### src/rtl/byte_serial_add_ctrl.sv
// Byte-serial 32-bit add/subtract sequencer driving a shared external 8-bit adder slice.
// Four steps LSB first, registered inter-byte carry, result held on a valid/ready port.
module byte_serial_add_ctrl (
  input  logic        clk,
  input  logic        rst_n,
  input  logic        in_valid,
  output logic        in_ready,
  input  logic        op_sub,
  input  logic [31:0] op_a,
  input  logic [31:0] op_b,
  output logic [7:0]  slice_a,
  output logic [7:0]  slice_b,
  output logic        slice_cin,
  input  logic [7:0]  slice_s,
  input  logic        slice_cout,
  output logic        out_valid,
  input  logic        out_ready,
  output logic [31:0] result,
  output logic        carry_out,
  output logic        overflow,
  output logic [1:0]  dbg_state
);

  // Handshakes: a transfer happens on a rising edge where valid & ready are both high;
  // valid is never withdrawn by the producer and ready does not depend on valid.
  localparam logic [1:0] IDLE = 2'd0;
  localparam logic [1:0] RUN  = 2'd1;
  localparam logic [1:0] DONE = 2'd2;

  logic [1:0]  state;
  logic [1:0]  idx;
  logic [31:0] a_r;
  logic [31:0] b_r;
  logic        sub_r;
  logic        carry_r;
  logic [31:0] res_r;
  logic        cout_r;
  logic        ovf_r;

  logic        accept;
  logic        run_last;

  assign accept   = (state == IDLE) && in_valid;
  assign run_last = (state == RUN) && (idx == 2'd3);

  always_ff @(posedge clk or negedge rst_n) begin
    if (!rst_n) begin
      state   <= IDLE;
      idx     <= 2'd0;
      a_r     <= 32'd0;
      b_r     <= 32'd0;
      sub_r   <= 1'b0;
      carry_r <= 1'b0;
      res_r   <= 32'd0;
      cout_r  <= 1'b0;
      ovf_r   <= 1'b0;
    end else begin
      case (state)
        IDLE: begin
          if (accept) begin
            a_r     <= op_a;
            // B is stored pre-inverted for subtract; the +1 enters as the step-0 carry-in.
            b_r     <= op_sub ? ~op_b : op_b;
            sub_r   <= op_sub;
            carry_r <= 1'b0;
            res_r   <= 32'd0;
            idx     <= 2'd0;
            state   <= RUN;
          end
        end
        RUN: begin
          res_r[{idx, 3'b000} +: 8] <= slice_s;
          carry_r <= slice_cout;
          idx     <= idx + 2'd1;
          if (run_last) begin
            cout_r <= slice_cout;
            ovf_r  <= (a_r[31] == b_r[31]) && (slice_s[7] != a_r[31]);
            state  <= DONE;
          end
        end
        DONE: begin
          if (out_ready) begin
            state <= IDLE;
          end
        end
        default: state <= IDLE;
      endcase
    end
  end

  always_comb begin
    slice_a   = 8'd0;
    slice_b   = 8'd0;
    slice_cin = 1'b0;
    if (state == RUN) begin
      slice_a   = a_r[{idx, 3'b000} +: 8];
      slice_b   = b_r[{idx, 3'b000} +: 8];
      slice_cin = (idx == 2'd0) ? sub_r : carry_r;
    end
  end

  assign in_ready  = (state == IDLE);
  assign out_valid = (state == DONE);
  assign result    = res_r;
  assign carry_out = cout_r;
  assign overflow  = ovf_r;
  assign dbg_state = state;

endmodule

### config.mk
export PLATFORM = asap7
export DESIGN_NAME = byte_serial_add_ctrl
export DESIGN_NICKNAME = d
export VERILOG_FILES = /design/src/rtl/byte_serial_add_ctrl.sv
export SDC_FILE = /design/constraint.sdc
export NUM_CORES = 1
export LEC_CHECK = 0
export BUFFER_PORTS_ARGS = -buffer_cell BUFx2_ASAP7_75t_R
export CAP_MARGIN = 20
export CORE_UTILIZATION = 31
export CORNER = BC
export CTS_CLUSTER_SIZE = 25
export DETAILED_ROUTE_END_ITERATION = 12
export MAX_ROUTING_LAYER = M5
export SLEW_MARGIN = 20
export SYNTH_ARGS = -nofsm -noshare
export SYNTH_HDL_FRONTEND = slang
export SYNTH_SLANG_ARGS = --single-unit
export TNS_END_PERCENT = 10
### constraint.sdc
# times in ps, capacitances in fF
create_clock -name clk -period 220 [get_ports clk]
set_input_delay 66 -clock clk [delete_from_list [all_inputs] [get_ports clk]]
set_output_delay 66 -clock clk [all_outputs]
set_load 0.5 [all_outputs]
## Yosys cells after proc, flatten, opt, wreduce, memory -nomap -nowiden

Index checks and enable logic that the tools add are counted.

- Register bits: 104
- Input port bits: 78
- Output and inout port bits: 55
- Word-level logic and storage cells: 50

- Add/subtract/negate cells: 2
- Equality and inequality tests: 8
- Shift-type cells: 4
- Multiplexer cells: 16
- Bitwise gates (word level): 1
- Reduce and logical (&&, ||, !) cells: 10

Operator list:

| kind | count |
|---|---|
| $mux W32 | 2 |
| $pmux W32 S2 | 1 |
| $shiftx A32 B6 Y8 | 2 |
| $bwmux W32 | 1 |
| $not A32 Y32 | 1 |
| $shift A8 B7 Y32 const A | 1 |
| $shiftx A8 B7 Y32 | 1 |
| $mux W8 | 2 |
| $mux W2 | 4 |
| $neg A5 Y7 | 1 |
| $pmux W2 S3 | 1 |
| $reduce_and A2 Y1 | 3 |
| $eq A2 B2 Y1 const B | 2 |
| $logic_not A2 Y1 | 2 |
| $ne A2 B1 Y1 const B | 2 |
| $pmux W2 S2 | 1 |
| $logic_and A1 B1 Y1 | 3 |
| $mux W1 | 3 |
| $reduce_and A3 Y1 | 1 |
| $add A2 B1 Y2 const B | 1 |
| $eq A2 B1 Y1 const B | 1 |
| $ne A2 B2 Y1 const B | 1 |
| $pmux W1 S2 | 1 |
| $reduce_bool A2 Y1 | 1 |
| other kinds (2) | 2 |

## Longest topological paths before layout

Gate-level depths: netlist (run 1).

- Depth after elaboration: 4
- Mapped depth: 6
- Gate-level depth less buffers: 4

## Worst setup path after synthesis (run 1)

OpenSTA, ideal clock, no wires.

- Path type: register -> output
- From: register idx[1]
- To: output slice_a[0]
- Data arrival time: 143.6 ps
- Required time: 154.0 ps
- Setup slack: 10.4 ps
- Cell stages (with the launch flop): 5
- Path buffers: 1
- Cells stage by stage: DFFASRHQNx1 INVx1 BUFx2 OA211x2 OA21x2

- Cells in the longest elaborated chain, start to end: 2

RTL lines:

| what | RTL line | RTL |
|---|---|---|
| start: declaration | 31 | `logic [1:0] idx;` |
| start signal: assignment | 74 | `idx <= idx + 2'd1;` |
| $shiftx A32 B6 Y8 | 96 | `slice_a = a_r[{idx, 3'b000} +: 8];` |
| $mux W8 | 95 | `if (state == RUN) begin` |
| end: declaration | 11 | `output logic [7:0] slice_a,` |

No other way between the ends.

## Worst setup path after layout (run 1)

- From: register idx[0]
- To: output slice_a[3]

The elaborated chain is that of the path after synthesis.

==> results of run 1 <==
final timing paths:
| kind | from | end | slack [ps] | depth (start not counted) |
|---|---|---|---|---|
| max in group asynchronous | rst_n | b_r[10] | 143 | 2 |
| min reg2reg | overflow | overflow | 41 | 1 |
| min in group asynchronous | rst_n | a_r[17] | 22 | 2 |
| max | idx[0] | slice_a[3] | -49 | 5 |
| max reg2reg | idx[0] | result[9] | 27 | 5 |
| min | op_a[7] | a_r[7] | 22 | 2 |
cell type report:
cell class,count,area [µm²]
Fill cell,1265,149.8
Multi-Input combinational cell,310,33.05
Clock inverter,7,1.443
Inverter,72,3.178
Timing Repair Buffer,153,12.83
Tap cell,116,3.383
Tie cell,104,4.549
Clock buffer,9,0.9185
Sequential cell,104,39.42
state kept, by name, summed over array words and instances (netlist names):
| signal | flops |
|---|---|
| a_r | 32 |
| carry_out | 1 |
| result | 32 |
| overflow | 1 |
| dbg_state | 2 |
| carry_r | 1 |
| b_r | 32 |
| idx | 2 |
| sub_r | 1 |
report_power, final:
group | switching [µW] | leakage (µW) | total, µW | internal, µW
Sequential | 181 | 0.0120 | 1350 | 1170
Combinational | 909 | 0.0349 | 2000 | 1090
Clock | 290 | 0.00140 | 423 | 133
Total | 1380 | 0.0483 | 3770 | 2390
critical path: cells and delay by family (launching register included):
family | cells | cell delay (ps)
compound gates | 2 | 43
simple gates | 1 | 8
flops | 1 | 53
buf+inv | 2 | 42
kinds of logic (layout without fill, tap and decap cells):
kind of cell	count (synthesis)	count (layout)	share of synthesized area, %
compound gates	156	156	21.28
simple gates	122	122	14.31
xor+xnor	32	32	6.543
buf+inv	104	241	7.546
other cells	1	104	0.05576
flops	104	104	50.26
cells in the final DEF (no fill, tap or decap), types with 3 or more instances in the layout:
| cell | synthesis | final |
|---|---|---|
| XOR2x2 | 16 | 16 |
| BUFx6f | 4 | 9 |
| NOR2x2 | 3 | 3 |
| BUFx3 | 5 | 15 |
| OA211x2 | 33 | 33 |
| AND4x2 | 3 | 3 |
| XNOR2x2 | 16 | 16 |
| INVx5 | 0 | 3 |
| OR3x1 | 3 | 3 |
| BUFx4 | 0 | 9 |
| NOR2x1 | 20 | 20 |
| DFFASRHQNx1 | 104 | 104 |
| AO21x1 | 39 | 39 |
| AO32x1 | 8 | 8 |
| AND2x2 | 19 | 19 |
| OA21x2 | 49 | 49 |
| NAND2x1 | 65 | 65 |
| BUFx2 | 22 | 126 |
| AO22x1 | 24 | 24 |
| AND3x1 | 4 | 4 |
| TIEHIx1 | 1 | 104 |
| INVx1 | 70 | 70 |
layer usage:
metal	vias to the layer above	part of all wire, %	global-route usage (%)
M3	320	47	13.20
M6	0	0	-
M7	-	0	-
M2	3042	42	17.08
M1	2064	-	-
M4	74	7.5	1.607
M5	0	3.7	2.228
repair_timing:
item | 4_1_cts | 5_1_grt
gates resized for setup | 8 | 0
pin swaps | 18 | 4
cloned | 2 | 0
setup buffers | 1 | 0
hold endpoints to repair | 0 | 0
endpoints found under the setup margin | 19 | 19
through the flow:
stage / cells / instance area (µm²) / total power (µW) / setup WS (ps) / hold slack (ps)
detailed placement: 856 / 95.66 / 3309 / 6.040 / 40.67
floorplan: 622 / 82.95 / 2821 / 10.37 / 38.04
global placement: 856 / 95.66 / 3300 / 6.946 / 39.39
global route: 875 / 98.78 / 3915 / -56.42 / 18.52
CTS: 875 / 98.78 / 3793 / -49.22 / 21.26
finish: 875 / 98.78 / 3767 / -48.76 / 22.08
==> impl_metrics.py, run 1 <==
metrics = {
    "clocking": {
        "clk_transition_reported_paths_ps": 28,
        "clock_sinks": 104,
        "worstSkewPairLatency_ps": 52,
        "cts_hold_buffers": 0,
        "cts_tree": "built",
        "cts.htree.levels": 3,
        "clockBufferDepth": 2,
        "cts_root_buf": "BUFx4",
        "cts_buffers": 9,
    },
    "worst_setup_path": {
        "critPathMaxStageDelay_ps": 53,
        "path_class": "flop to output pin",
        "worstPathRequired_ps": 154,
        "cp.arrival_ps": 203,
        "start_kind": "flop",
        "cp_cell_sequence": "BUFx24, NAND2x1, OA211x2, OA21x2, BUFx2",
        "cp-end-kind": "output pin",
        "critPathSlowestCell": "DFFASRHQNx1",
        "critPathMaxFanout": 36,
    },
    "sta": {
        "slew_violations": 0,
        "fin_setup_tns_ps": -804.4,
        "rsz0062_at_grt": "true",
        "hold_viol_final": 0,
        "maxSlewHeadroom_pct": 47.47,
        "fin_crit_sh_pct": 122.2,
        "skew_ps": 5.267,
        "setup_slack_ps": -48.76,
        "fmax_ghz": 3.721,
        "tightest_slew_ps": 168.1,
        "setup_viol": 18,
        "fin_crit_ps": 268.8,
    },
    "floorplanning": {
        "die-area_um2": 320.7,
        "placementRows": 58,
        "die_x_um": 17.91,
        "core-area_um2": 248.6,
        "initial_core_util_pct": 31.55,
        "ioPinCount": 133,
        "die_h_um": 17.91,
    },
    "routing": {
        "vias": 5500,
        "routedWlPerCell_um": 2.096,
        "m4WireLength_um": 137,
        "detail_route.drc_violations": 0,
        "wl_m2_um": 774,
        "via_per_inst": 6.286,
        "ant_nets": 0,
        "drt-total-wl_um": 1834,
        "first_pass_iters": 4,
        "wl_m3_um": 854,
        "first_iter_violations": 133,
    },
    "synth": {
        "syn_avg_cell_area_um2": 0.1511,
        "ys.flop_type": "DFFASRHQNx1",
        "synth-seq-cells": 104,
        "yosysTopAreaCell": "DFFASRHQNx1",
        "synth_top_area_share_pct": 50.26,
        "yosysSeqAreaShare_pct": 50.26,
        "syn_inst": 519,
        "synth_cell_types": 28,
        "syn_area_um2": 78.44,
        "yosys_warnings": 1,
        "synth.area.top_cells": "DFFASRHQNx1, NAND2x1, OA21x2, OA211x2, AO21x1",
        "yosysMostFrequentCell": "DFFASRHQNx1",
        "async_reset_ff_share_pct": 100.0,
        "synth_common_cells": "DFFASRHQNx1, INVx1, NAND2x1, OA21x2, AO21x1",
    },
    "global_route": {
        "overflow": 0,
        "grt_pass1_wl_um": 2773,
        "grt_max_degree": 68,
        "grt.total_usage_pct": 9.041,
        "first_global_vias": 5083,
    },
    "power": {
        "ir_worst_vdd_v": 0.01010,
        "p_leak_uw": 0.04828,
        "power_density_nw_per_um2": 38130,
    },
    "status": {
        "status": "complete, but fails checks",
        "violations": "negative setup slack",
    },
    "flow_run": {
        "drv_cap": 0,
    },
    "finish": {
        "antenna_cells": 0,
        "drive_gt1_share_pct": 41.50,
        "areaGrowthSynthToFinish_pct": 25.93,
        "fin_util_pct": 39.73,
        "nets": 832,
    },
    "placed_design": {
        "gp_congestion": 0.5902,
        "numPortBuffers": 132,
        "post-dp-hpwl_um": 1294,
    },
    "hold_path": {
        "holdCritPathClass": "input port to flop",
    },
}
(Power assumes the default switching activity.)
==> run 2, diff against run 1 <==
clock period = 315 ps   (was 220 ps; I/O delays follow)
==> run 2 against run 1 <==
  * The run now ends clean
  * Die area did not move
  * Non-clock buffer count fell by 8
  * Clock power fell by 33%
  * Routed wire length fell by 4.9%
  * Via count fell by 2.6%
  * Final cell count fell by 0.91%
  * Sequential cell count did not move
==> impl_metrics.py, run 2 (synthesis results as in run 1) <==
metrics = {
    "worst_setup_path": {
        "r2r_start": "dbg_state[1]",
        "path_class": "flop to output pin",
        "regToRegSetupSlack_ps": 95,
        "worstPathRequired_ps": 221,
        "cp-end-kind": "output pin",
        "critPathMaxFanout": 66,
        "cp.arrival_ps": 214,
        "r2r_end": "a_r[27]",
        "r2r.worst_path.cells": 4,
        "start_kind": "flop",
    },
    "clocking": {
        "worstSkewPairLatency_ps": 50,
        "cts_root_buf": "BUFx4",
        "clock_sinks": 104,
        "clockBufferDepth": 2,
        "cts_tree": "built",
        "cts.htree.levels": 3,
        "ctsResizeCount": 0,
        "cts_hold_buffers": 0,
        "cts_setup_buffers": 0,
        "clk_transition_reported_paths_ps": 23,
        "cts_buffers": 9,
    },
    "routing": {
        "drt-total-wl_um": 1744,
        "first_pass_iters": 4,
        "detail_route.drc_violations": 0,
        "routedWlPerCell_um": 2.012,
        "vias": 5356,
        "ant_nets": 0,
        "first_iter_violations": 152,
        "via_per_inst": 6.178,
    },
    "status": {
        "status": "finished clean",
    },
    "finish": {
        "mostFrequentLayoutCell": "BUFx2",
        "drive_gt1_share_pct": 41.01,
        "areaGrowthSynthToFinish_pct": 23.90,
        "layout_common_cells": "BUFx2, DFFASRHQNx1, TIEHIx1",
        "stdcell_area_um2": 97.19,
        "antenna_cells": 0,
        "nets": 824,
        "fin_util_pct": 39.09,
        "final_cell_count_no_fill": 867,
    },
    "power": {
        "ir_worst_vdd_v": 0.007193,
        "power_frac_seq_pct": 37.1,
        "pwr-share-clk_pct": 11.2,
        "p_comb_share_pct": 51.7,
        "p_leak_uw": 0.04668,
        "p_sw_share_pct": 35.90,
        "power_switching_uw": 912.7,
        "internal-power_uw": 1629,
        "power_density_nw_per_um2": 26160,
    },
    "floorplanning": {
        "die_x_um": 17.91,
        "die-area_um2": 320.7,
        "initial_core_util_pct": 31.55,
        "core-area_um2": 248.6,
        "placementRows": 58,
        "die_h_um": 17.91,
        "ioPinCount": 133,
    },
    "placed_design": {
        "place_inst": 851,
        "gp_congestion": 0.5687,
        "post-dp-hpwl_um": 1304,
        "numPortBuffers": 132,
        "dp_slack_ps": 57.72,
        "placed_cell_area_um2": 94.99,
    },
    "global_route": {
        "first_global_vias": 5006,
        "overflow": 0,
        "grt_max_degree": 67,
        "grt.total_usage_pct": 8.711,
        "grt_pass1_wl_um": 2698,
    },
    "hold_path": {
        "hold_path_depth": 1,
        "min-delay-start": "overflow",
        "hold_end": "overflow",
        "holdCritPathClass": "flop to flop",
    },
    "sta": {
        "fin_crit_sh_pct": 97.92,
        "slew_violations": 0,
        "tightest_slew_ps": 126.1,
        "hold_viol_final": 0,
        "fmax_ghz": 3.242,
        "rsz0062_at_grt": "true",
        "maxSlewHeadroom_pct": 60.61,
        "setup_slack_ps": 6.545,
        "fin_setup_tns_ps": 0,
        "skew_ps": 3.352,
        "setup_viol": 0,
        "fin_crit_ps": 308.5,
    },
    "flow_run": {
        "drv_cap": 0,
    },
}
-- run 2: cell types whose count changed in the layout (fill, tap and decap cells not counted), sizes merged --
cell     previous run  this run
BUF               162       157
INV                76        74
CKINVDC             3         2
-- run 2: area by class of cell --
class	instances	area, µm²
fill	1287	151.4
sequential	104	39.42
timing repair buffer	145	11.40
inverter	72	3.193
tap	116	3.383
tie	104	4.549
clock buffer	12	1.298
multi-input combinational	310	33.11
clock inverter	4	0.8311
-- run 2: worst max-delay path by stage --
stage           start          to  cells past startpoint
2_1_floorplan  idx[1]  slice_a[0]                      4
3_3_place_gp   idx[1]  slice_b[2]                      4
3_5_place_dp   idx[1]  slice_b[2]                      4
4_1_cts        idx[1]  slice_b[2]                      4
5_1_grt        idx[0]  slice_a[4]                      5
6_report       idx[0]  slice_a[7]                      5
-- run 2: metrics by stage --
step | hold slack (ps) | power (µW)
finish | 41.51 | 2542
global route | 42.01 | 2651
CTS | 41.50 | 2562
detailed placement | 39.59 | 2284
global placement | 39.36 | 2281
floorplan | 38.04 | 1970
-- run 2: layer usage --
metal | GRT usage [%] | vias to the layer above | routed length (µm)
M1 | - | 2048 | -
M2 | 16.42 | 2977 | 772
M3 | 12.57 | 260 | 781
M4 | 1.850 | 71 | 120
M5 | 2.077 | 0 | 69
M6 | - | 0 | 0
M7 | - | - | 0
-- run 2: power by group through the flow --
stage	registers [µW]	logic [µW]	clock network, µW
CTS	944	1330	291
finish	944	1310	284
detailed placement	960	1320	0
floorplan	943	1030	0
global placement	960	1320	0
global route	956	1390	305
-- run 2: critical path: stages, from the launching register on --
cell         delay [ps]
DFFASRHQNx1          53
BUFx24               30
NAND2x1              11
OA211x2              27
OA21x2               17
BUFx2                13
==> run 3, diff against run 2 <==
PLACE_DENSITY = 0.56   (was default)
clock period = 280 ps   (was 315 ps; I/O delays follow)
==> run 3 against run 2 <==
  * The run now ends with negative setup slack unresolved
  * Final cell count grew 1.3%
  * Clock power grew 17%
  * First-iteration DRC count shrank 24%
  * Clock-buffer cell count grew 1
  * Utilization grew 0.80 points
  * Worst setup slack lost 15 ps
  * Cell area grew 2.1%
  * Critical path type unchanged
  * Critical endpoint is now slice_a[0]
  * Highest routed layer unchanged
==> impl_metrics.py, run 3 (synthesis results as in run 1) <==
metrics = {
    "status": {
        "status": "complete, but fails checks",
        "violations": "negative setup slack",
    },
    "sta": {
        "fin_setup_tns_ps": -103.3,
        "fin_crit_ps": 288.2,
        "slew_violations": 0,
        "setup_viol": 16,
        "skew_ps": 2.789,
        "tightest_slew_ps": 98.62,
        "maxSlewHeadroom_pct": 69.18,
        "setup_slack_ps": -8.238,
        "whs_ps": 40.63,
        "hold_viol_final": 0,
        "rsz0062_at_grt": "true",
        "fin_crit_sh_pct": 102.9,
        "fmax_ghz": 3.469,
    },
    "power": {
        "p_leak_uw": 0.04936,
        "ir_worst_vdd_v": 0.006964,
        "internal-power_uw": 1953,
        "power_density_nw_per_um2": 30310,
        "pwr-share-clk_pct": 11.0,
        "p_sw_share_pct": 35.04,
        "power_switching_uw": 1053,
        "p_comb_share_pct": 53.9,
        "power_frac_seq_pct": 35.1,
    },
    "floorplanning": {
        "ioPinCount": 133,
        "die_x_um": 17.91,
        "die-area_um2": 320.7,
        "core-area_um2": 248.6,
        "placementRows": 58,
        "initial_core_util_pct": 31.55,
        "die_h_um": 17.91,
    },
    "placed_design": {
        "post-dp-hpwl_um": 1310,
        "numPortBuffers": 132,
        "place_inst": 854,
        "gp_congestion": 0.5552,
    },
    "worst_setup_path": {
        "worstPathRequired_ps": 196,
        "r2r.worst_path.cells": 5,
        "path_class": "flop to output pin",
        "start_kind": "flop",
        "critPathMaxFanout": 9,
        "cp-end-kind": "output pin",
        "critPathMaxStageDelay_ps": 48,
        "cp.arrival_ps": 204,
        "cp_cell_sequence": "BUFx6f, BUFx16f, NAND2x1, OA211x2, OA21x2, BUFx3",
        "critPathSlowestCell": "DFFASRHQNx1",
    },
    "routing": {
        "drt-total-wl_um": 1827,
        "first_pass_iters": 3,
        "ant_nets": 0,
        "first_iter_violations": 116,
        "vias": 5486,
        "routedWlPerCell_um": 2.081,
        "detail_route.drc_violations": 0,
        "via_per_inst": 6.248,
    },
    "clocking": {
        "clock_sinks": 104,
        "cts_buffers": 9,
        "cts_hold_buffers": 0,
        "clockBufferDepth": 2,
        "cts_root_buf": "BUFx4",
        "worstSkewPairLatency_ps": 49,
        "cts_tree": "built",
        "cts.htree.levels": 3,
        "clk_transition_reported_paths_ps": 23,
    },
    "global_route": {
        "grt_pass1_wl_um": 2851,
        "grt_max_degree": 38,
        "first_global_vias": 5258,
        "grt.total_usage_pct": 9.153,
        "overflow": 0,
    },
    "finish": {
        "antenna_cells": 0,
        "drive_gt1_share_pct": 41.86,
        "final_cell_count_no_fill": 878,
        "areaGrowthSynthToFinish_pct": 26.45,
        "nets": 835,
        "fillers": 1291,
        "mostFrequentLayoutCell": "BUFx2",
        "fin_util_pct": 39.90,
        "layout_common_cells": "BUFx2, DFFASRHQNx1, TIEHIx1",
        "seq_area_um2": 39.42,
        "multi_input_area_um2": 33.11,
    },
    "flow_run": {
        "drv_cap": 0,
    },
    "hold_path": {
        "hold_path_depth": 1,
        "holdCritPathClass": "flop to flop",
    },
}
-- run 3: changes by cell type in the layout (fill, tap and decap cells not counted), moves of 3 or more --
cell / change
BUFx2: -5
BUFx16f: +4
BUFx3: +7
BUFx6f: +3
-- run 3: worst max-delay path: cells and delay by family, from the launching register on --
kind	cells	cell delay, ps
compound gates	2	43
buf+inv	3	52
flops	1	48
simple gates	1	7
-- run 3: area by class of cell --
type | count | share of cell area [%]
sequential | 104 | 39.75
multi-input combinational | 310 | 33.38
timing repair buffer | 156 | 13.83
tie | 104 | 4.586
tap | 116 | 3.410
inverter | 72 | 3.234
clock buffer | 13 | 1.543
clock inverter | 3 | 0.2646
-- run 3: metrics by stage --
stage / power (µW) / cell area [µm²] / setup WS [ps]
2_1_floorplan: 2217 / 82.95 / 52.37
3_3_place_gp: 2574 / 95.37 / 42.39
3_5_place_dp: 2579 / 95.37 / 40.99
4_1_cts: 2988 / 98.49 / -7.220
5_1_grt: 3127 / 99.19 / -14.97
6_report: 3006 / 99.19 / -8.238
-- run 3: timing repair --
action | in CTS | in global routing
setup endpoints to repair | 17 | 17
setup buffers | 2 | 0
gates resized for setup | 6 | 2
cloned | 3 | 3
pin swaps | 13 | 1
-- run 3: power by group through the flow --
stage / Sequential [µW] / Clock, µW / Combinational (µW)
4_1_cts: 1060 / 338 / 1590
3_3_place_gp: 1070 / 0 / 1500
2_1_floorplan: 1060 / 0 / 1160
5_1_grt: 1070 / 352 / 1710
6_report: 1050 / 331 / 1620
3_5_place_dp: 1070 / 0 / 1500
-- run 3: path summary, 6_finish.rpt --
path	end	start	slack [ps]
max in group asynchronous	a_r[11]	rst_n	164
worst min-delay path	overflow	overflow	41
worst min register to register	overflow	overflow	41
worst max register to register	b_r[0]	dbg_state[1]	83
worst max-delay path	slice_a[0]	idx[0]	-8
min in group asynchronous	result[19]	rst_n	45
-- run 3: metal layers --
| layer | wire length (µm) | GRT usage [%] | vias to the layer above |
|---|---|---|---|
| M3 | 834 | 13.41 | 291 |
| M6 | 0 | - | 0 |
| M5 | 65 | 1.712 | 0 |
| M7 | 0 | - | - |
| M2 | 790 | 17.20 | 3045 |
| M1 | - | - | 2070 |
| M4 | 137 | 2.167 | 80 |
